**src/rtl/hazard_ctrl.sv**
```systemverilog
// Pipeline hazard sequencer: resolves load-use, memory-ack wait and taken-branch
// redirect into per-stage stall, bubble and flush controls for the 5-stage core.
module hazard_ctrl #(
   parameter int MEM_TIMEOUT  = 16,
   parameter int FLUSH_CYCLES = 1,
   parameter int CNT_W        = 32
) (
   input  logic             clk_i,
   input  logic             rst_ni,
   input  logic [4:0]       id_rs1_i,
   input  logic [4:0]       id_rs2_i,
   input  logic             id_use_rs1_i,
   input  logic             id_use_rs2_i,
   input  logic [4:0]       ex_rd_i,
   input  logic             ex_is_load_i,
   input  logic             ex_branch_taken_i,
   input  logic             mem_req_i,
   input  logic             mem_ack_i,
   output logic             stall_if_o,
   output logic             stall_id_o,
   output logic             stall_ex_o,
   output logic             stall_mem_o,
   output logic             bubble_ex_o,
   output logic             bubble_wb_o,
   output logic             flush_if_o,
   output logic             flush_id_o,
   output logic             mem_err_o,
   output logic [CNT_W-1:0] stall_cnt_o
);

   localparam int WAIT_W    = (MEM_TIMEOUT > 2) ? $clog2(MEM_TIMEOUT) : 1;
   localparam int TO_LAST_I = (MEM_TIMEOUT > 0) ? MEM_TIMEOUT - 1 : 0;
   localparam logic [WAIT_W-1:0] TO_LAST = WAIT_W'(TO_LAST_I);
   localparam logic [1:0]        FC_LAST = 2'(FLUSH_CYCLES - 1);

   typedef enum logic [1:0] {
      RUN      = 2'd0,
      MEM_WAIT = 2'd1,
      FLUSH    = 2'd2
   } state_t;

   state_t            state, state_nxt;
   logic [WAIT_W-1:0] wait_cnt, wait_nxt;
   logic [1:0]        flush_cnt, flush_nxt;

   logic lu, mw, to, run_eval;

   assign lu = ex_is_load_i && (ex_rd_i != 5'd0) &&
               ((id_use_rs1_i && (id_rs1_i == ex_rd_i)) ||
                (id_use_rs2_i && (id_rs2_i == ex_rd_i)));
   assign mw = mem_req_i && !mem_ack_i;
   assign to = (MEM_TIMEOUT != 0) && mw && (wait_cnt == TO_LAST);

   // NOTE: every signal written here gets a default first, so no path can infer a latch.
   always_comb begin
      state_nxt   = state;
      wait_nxt    = wait_cnt;
      flush_nxt   = flush_cnt;
      run_eval    = 1'b0;
      stall_if_o  = 1'b0;
      stall_id_o  = 1'b0;
      stall_ex_o  = 1'b0;
      stall_mem_o = 1'b0;
      bubble_ex_o = 1'b0;
      bubble_wb_o = 1'b0;
      flush_if_o  = 1'b0;
      flush_id_o  = 1'b0;
      mem_err_o   = 1'b0;

      // Controls stay low for as long as reset is held, independent of the clock.
      if (rst_ni) begin
         if (mw && !to) begin
            // A pending data-bus wait freezes the whole pipe in every state.
            stall_if_o  = 1'b1;
            stall_id_o  = 1'b1;
            stall_ex_o  = 1'b1;
            stall_mem_o = 1'b1;
            bubble_wb_o = 1'b1;
            flush_nxt   = 2'd0;
            state_nxt   = MEM_WAIT;
            wait_nxt    = (state == MEM_WAIT) ? wait_cnt + WAIT_W'(1) : WAIT_W'(1);
         end else if (to) begin
            mem_err_o = 1'b1;
            wait_nxt  = '0;
            flush_nxt = 2'd0;
            state_nxt = RUN;
         end else begin
            case (state)
               MEM_WAIT: begin
                  wait_nxt  = '0;
                  state_nxt = RUN;
                  run_eval  = 1'b1;
               end
               FLUSH: begin
                  flush_if_o = 1'b1;
                  flush_id_o = 1'b1;
                  if (flush_cnt == FC_LAST) begin
                     flush_nxt = 2'd0;
                     state_nxt = RUN;
                  end else begin
                     flush_nxt = flush_cnt + 2'd1;
                  end
               end
               default: run_eval = 1'b1;
            endcase
         end

         // Branch/load-use resolution shared by RUN and the ack cycle of MEM_WAIT.
         if (run_eval) begin
            if (ex_branch_taken_i) begin
               flush_if_o = 1'b1;
               flush_id_o = 1'b1;
               if (FLUSH_CYCLES > 1) begin
                  flush_nxt = 2'd1;
                  state_nxt = FLUSH;
               end
            end else if (lu) begin
               stall_if_o  = 1'b1;
               stall_id_o  = 1'b1;
               bubble_ex_o = 1'b1;
            end
         end
      end
   end

   // NOTE: sequential state uses non-blocking assignments so all registers update together.
   always_ff @(posedge clk_i or negedge rst_ni) begin
      if (!rst_ni) begin
         state       <= RUN;
         wait_cnt    <= '0;
         flush_cnt   <= 2'd0;
         stall_cnt_o <= '0;
      end else begin
         state     <= state_nxt;
         wait_cnt  <= wait_nxt;
         flush_cnt <= flush_nxt;
         if (stall_if_o && (stall_cnt_o != {CNT_W{1'b1}}))
            stall_cnt_o <= stall_cnt_o + CNT_W'(1);
      end
   end

endmodule

```
**config.mk**
```make
export PLATFORM = asap7
export DESIGN_NAME = hazard_ctrl
export DESIGN_NICKNAME = d
export VERILOG_FILES = /design/src/rtl/hazard_ctrl.sv
export SDC_FILE = /design/constraint.sdc
export NUM_CORES = 1
export LEC_CHECK = 0
export BUFFER_PORTS_ARGS = -buffer_cell BUFx2_ASAP7_75t_R
export CORE_UTILIZATION = 50
export CORNER = BC
export CTS_CLUSTER_DIAMETER = 20
export DETAILED_ROUTE_END_ITERATION = 16
export GPL_TIMING_DRIVEN = 0
export PLACE_DENSITY = 0.76
export SYNTH_ARGS = -nofsm -noshare
export SYNTH_HDL_FRONTEND = slang
export SYNTH_SLANG_ARGS = --single-unit
```
**constraint.sdc**
```tcl
# times in ps, capacitances in fF
create_clock -name clk_i -period 490 [get_ports clk_i]
set_input_delay 98 -clock clk_i [delete_from_list [all_inputs] [get_ports clk_i]]
set_output_delay 98 -clock clk_i [all_outputs]
set_load 5 [all_outputs]
```
* Word-level counts from Yosys, hierarchy flattened
Index checks and enable logic that the tools add are counted. Widths: inputs -> output; s select.
Storage, ports and cells: register bits after elaboration 40, input port bits 23, output and inout bits 41, logic and storage cells 68
Cells by class: add/sub/neg operators 3, equality and inequality tests 7, multiplexer cells 35, reductions and logical operators 19
Operators by type and width (number):
- $add 32x1->32 const B | 1
- $ne 32x32->1 const B | 1
- $mux 1 | 23
- $mux 4 | 4
- $mux 2 | 7
- $eq 5x5->1 | 2
- $logic_and 1x1->1 | 8
- $reduce_bool 3->1 | 2
- $reduce_bool 5->1 | 1
- $add 4x1->4 const B | 1
- $eq 4x4->1 const B | 1
- $ne 4x4->1 const B | 1
- $pmux 2 s2 | 1
- $reduce_and 2->1 | 2
- $reduce_bool 4->1 | 1
- $reduce_and 3->1 | 1
- $add 2x1->2 const B | 1
- $eq 2x1->1 const B | 1
- $eq 2x2->1 const B | 1
- $logic_not 1->1 | 2
- $logic_not 2->1 | 1
- $logic_or 1x1->1 | 1

* Logic depth before layout (Yosys ltp)
depth in word-level cells 11, mapped depth 8, gate-level depth less buffers 6

* Worst setup path before layout
OpenSTA, ideal clock, no wires.
path type input-to-output, start point input port ex_rd_i[4], end point output port stall_if_o, data arrival time 218.9 ps, required time 392.0 ps, setup slack 173.1 ps, stages 6, path buffers 2, cell sequence XNOR2x2 -> AND4x1 -> AO32x1 -> AO21x1 -> BUFx2 -> BUFx2
Between the ends: cells in the longest elaborated chain, start to end 8, elaborated cells on any way between the ends 12, classes of those cells eq/ne (2); mux (4); reduce/logical (6)
RTL lines:
- start: declaration | RTL line 14 | input logic [4:0] ex_rd_i,
- $eq 5x5->1, on equally long branches | RTL line 49, 50
- $logic_and 1x1->1, on equally long branches | RTL line 49, 50
- $logic_or 1x1->1 | RTL line 49 | ((id_use_rs1_i && (id_rs1_i == ex_rd_i)) ||
- $logic_and 1x1->1 * | RTL line 48 | assign lu = ex_is_load_i && (ex_rd_i != 5'd0) &&
- $mux 1 * (4 in series)
- end: declaration | RTL line 19 | output logic stall_if_o,
Every way passes the cells marked *; elsewhere a longest branch is shown, timed or not.

* Worst setup path after layout
start point input port rst_ni, end point output port stall_if_o
Between the ends: cells in the longest elaborated chain, start to end 1
RTL lines:
- start: declaration | RTL line 9 | input logic rst_ni,
- $mux 1 | RTL line 71 | if (rst_ni) begin
Every way passes these cells.

==> out/qor.csv <==
stage,metric,value,unit
yosys,"Top FF cell, synth",DFFASRHQNx1,
yosys,sequential area share after synthesis,0.431,
worst_setup_path,Worst setup SP type,primary input,
clock_tree,Post-CTS Hold Fix Bufs,0,
floorplanning,die width,10.1,um
yosys,Post-Syn Area,32.6,um^2
worst_setup_path,worst reg-to-reg setup slack,231,ps
global_route,first-pass GRT wire length,953,um
floorplanning,area of the die,101,um^2
routing,DRT Wirelength,560,um
routing,drt wl/cell,1.47,um
sta,endpoints failing setup,0,
global_route,global route overflow,0,
worst_setup_path,FF-to-FF path depth,8,
worst_setup_path,crit-path max FO,41,
sta,RSZ-0062 raised after global routing,no,
min_path,Worst Hold End,wait_cnt[3],
worst_setup_path,end of the worst register-to-register path,stall_cnt_o[3],
global_route,vias in the first global route,2223,
cells_and_area,n_diodes,0,
yosys,combinational family with the most area after synthesis,simple AND/OR/NAND/NOR gates,
sta,FMAX,2550,MHz
yosys,xor/xnor share of the synthesized area,0.181,
routing,DRT iter0 DRCs,36,
sta,Pins Over Slew Limit,0,
placed_design,Port Buffer Count,63,
routing,M3 WL,275,um
routing,post-route ant nets,0,
clock_tree,CTS buffer count,5,
cells_and_area,final instance area,41.0,um^2
yosys,simple-gate area share of the yosys netlist,0.249,
floorplanning,die height,10.1,um
clock_tree,clock sinks,37,
run,Max Cap Viol,0,
routing,wl on M2,189,um
sta,setup TNS,0,ps
clock_tree,postcts setup bufs,0,
yosys,flop and latch count out of synthesis,37,
placed_design,Final GP Congestion,0.525,
floorplanning,# rows,29,
yosys,Synth Instances,217,
min_path,Hold Crit Class,reg -> reg,
cells_and_area,share of layout cells above drive strength 1,0.410,
power,Max VDD drop,1.59,mV
placed_design,Final HPWL DP,454,um
worst_setup_path,RR Startpoint,stall_cnt_o[0],
yosys,Yosys cell types,32,
global_route,largest net degree at the start of global routing,42,
sta,Final period util,0.800,
clock_tree,H-tree levels,2,
cells_and_area,Layout Utilization,0.656,
clock_tree,clk root buf,BUFx2,
floorplanning,number of I/O pins,64,
clock_tree,later-pin clock latency in the skew report,41,ps
cells_and_area,Synth-to-Final Area Change,26.0,%
placed_design,placed cell area,40.4,um^2
clock_tree,PostCTS Resize Cnt,0,
yosys,post-synthesis adder-cell area fraction,0,
routing,routed via count,2237,
clock_tree,clock tree buffer depth,2,
clock_tree,"CTS clk-pin slew, worst paths",28,ps
clock_tree,CTS tree,done,
power,PD cells,5350,nW/um^2
global_route,overall routing resource usage,0.0722,
worst_setup_path,"Arr. time, crit path",294,ps
sta,Rel. slew slack,0.591,
power,leakage power,23.7,nW
min_path,Worst Hold Path Cells,1,
floorplanning,initial cell density of the core,0.520,
worst_setup_path,Crit. End Element,primary output,
routing,wire length on M4,57,um
routing,vias per inst,5.86,
yosys,Compound-Gate Fraction of Synth Area,0.0596,
min_path,HP Start,wait_cnt[3],
cells_and_area,final-stage net count,346,
sta,skew final,5.40,ps
sta,worst-margin pin slew,131,ps
yosys,"FFs w/ async S/R, synth",1.00,
floorplanning,Placeable Area,62.6,um^2
status,outcome,finished clean,
yosys,Synth Warn #,1,
routing,DR DRC count,0,
sta,Tmin final,392,ps
yosys,synthesized area per cell,0.150,um^2
sta,final hold vios,0,
routing,top sig layer,M5,
worst_setup_path,Worst Path Required,392,ps
worst_setup_path,crit path kind,in -> out,
routing,drt pass-1 iters,3,
worst max-delay path by stage:
stage | end | cells after the start | start
2_1_floorplan | stall_if_o | 6 | ex_rd_i[4]
3_3_place_gp | stall_if_o | 8 | rst_ni
3_5_place_dp | stall_if_o | 8 | rst_ni
4_1_cts | stall_if_o | 8 | rst_ni
5_1_grt | stall_if_o | 8 | rst_ni
6_report | stall_if_o | 8 | rst_ni
final cells by class:
class | instances | area (um^2)
Inverter | 38 | 1.66
Multi-Input combinational cell | 131 | 15.9
Clock buffer | 5 | 0.365
Sequential cell | 37 | 14.0
Timing Repair Buffer | 63 | 4.59
Tap cell | 58 | 1.69
Fill cell | 367 | 21.5
Clock inverter | 3 | 0.248
Tie cell | 37 | 1.62
Buffer | 10 | 0.904
cells by family after synthesis:
kind of cell    after synthesis
other cells                   1
compound gates               18
flops                        37
buf+inv                      48
simple gates                 78
xor+xnor                     35
per-stage QoR:
stage / setup slack, ps / total power [mW] / instances / hold slack, ps
floorplan: 173 / 0.144 / 253 / 37.2
global placement: 99.1 / 0.161 / 374 / 39.6
detailed placement: 98.1 / 0.162 / 374 / 39.8
CTS: 97.8 / 0.221 / 382 / 40.3
global route: 86.1 / 0.227 / 382 / 42.1
finish: 98.0 / 0.220 / 382 / 39.6
cells in the mapped netlist, types with 2 or more instances:
cell type | number | area, um^2
AND2x2 | 10 | 0.875
AND3x1 | 7 | 0.612
AND4x1 | 7 | 0.714
AO21x1 | 5 | 0.437
AO32x1 | 2 | 0.233
AOI21x1 | 3 | 0.350
BUFx2 | 6 | 0.437
BUFx3 | 2 | 0.175
BUFx6f | 2 | 0.292
DFFASRHQNx1 | 37 | 14.0
INVx1 | 38 | 1.66
NAND2x1 | 3 | 0.262
NOR2x1 | 5 | 0.437
OA21x2 | 3 | 0.306
OAI21x1 | 4 | 0.467
OR2x2 | 2 | 0.175
OR3x1 | 13 | 1.14
OR3x2 | 5 | 0.510
OR3x4 | 2 | 0.262
OR4x1 | 5 | 0.510
OR4x2 | 10 | 1.17
OR5x1 | 3 | 0.350
XNOR2x1 | 19 | 3.32
XNOR2x2 | 16 | 2.57
sequential cells by signal, indices dropped and copies added, names as in the netlist:
name,flops
state,1
wait_cnt,4
stall_cnt_o,32
cells in the final DEF, fill, tap and decap left out:
cell type	n
NAND3x2	1
INVx5	1
AND3x1	7
DFFASRHQNx1	37
TIEHIx1	37
OR2x4	1
AOI21x1	3
AO221x1	1
INVx3	2
NOR2x1	5
NAND3x1	1
OR3x1	13
OAI21x1	4
OR4x2	10
BUFx3	2
AND4x1	7
AO21x1	5
XNOR2x1	19
NAND2x1	3
OR4x1	5
OA21x2	3
INVx1	38
NOR3x2	1
AND5x1	1
BUFx2	74
OR2x2	2
OR5x1	3
AO32x1	2
OR3x4	2
OR3x2	5
AND2x2	10
AND3x2	1
BUFx6f	2
XNOR2x2	16
critical path: stages:
cell and delay [ps]:
BUFx2 55, INVx1 28, AOI21x1 20, AND3x1 22
AO21x1 14, BUFx2 17, BUFx2 14, BUFx2 18
metal layers:
metal,track usage,vias to the layer above
M1,-,854
M2,0.152,1205
M3,0.145,129
M4,0.0292,49
M5,0.0270,0
M6,0,0
M7,0,-
where the power goes:
part | internal, mW | total (mW) | leakage (nW) | switching, mW
Sequential | 0.0914 | 0.100 | 4.15 | 0.00907
Clock | 0.0179 | 0.0603 | 0.397 | 0.0424
Combinational | 0.0269 | 0.0588 | 19.2 | 0.0319
Note: power is estimated with default switching activity, not from simulation.
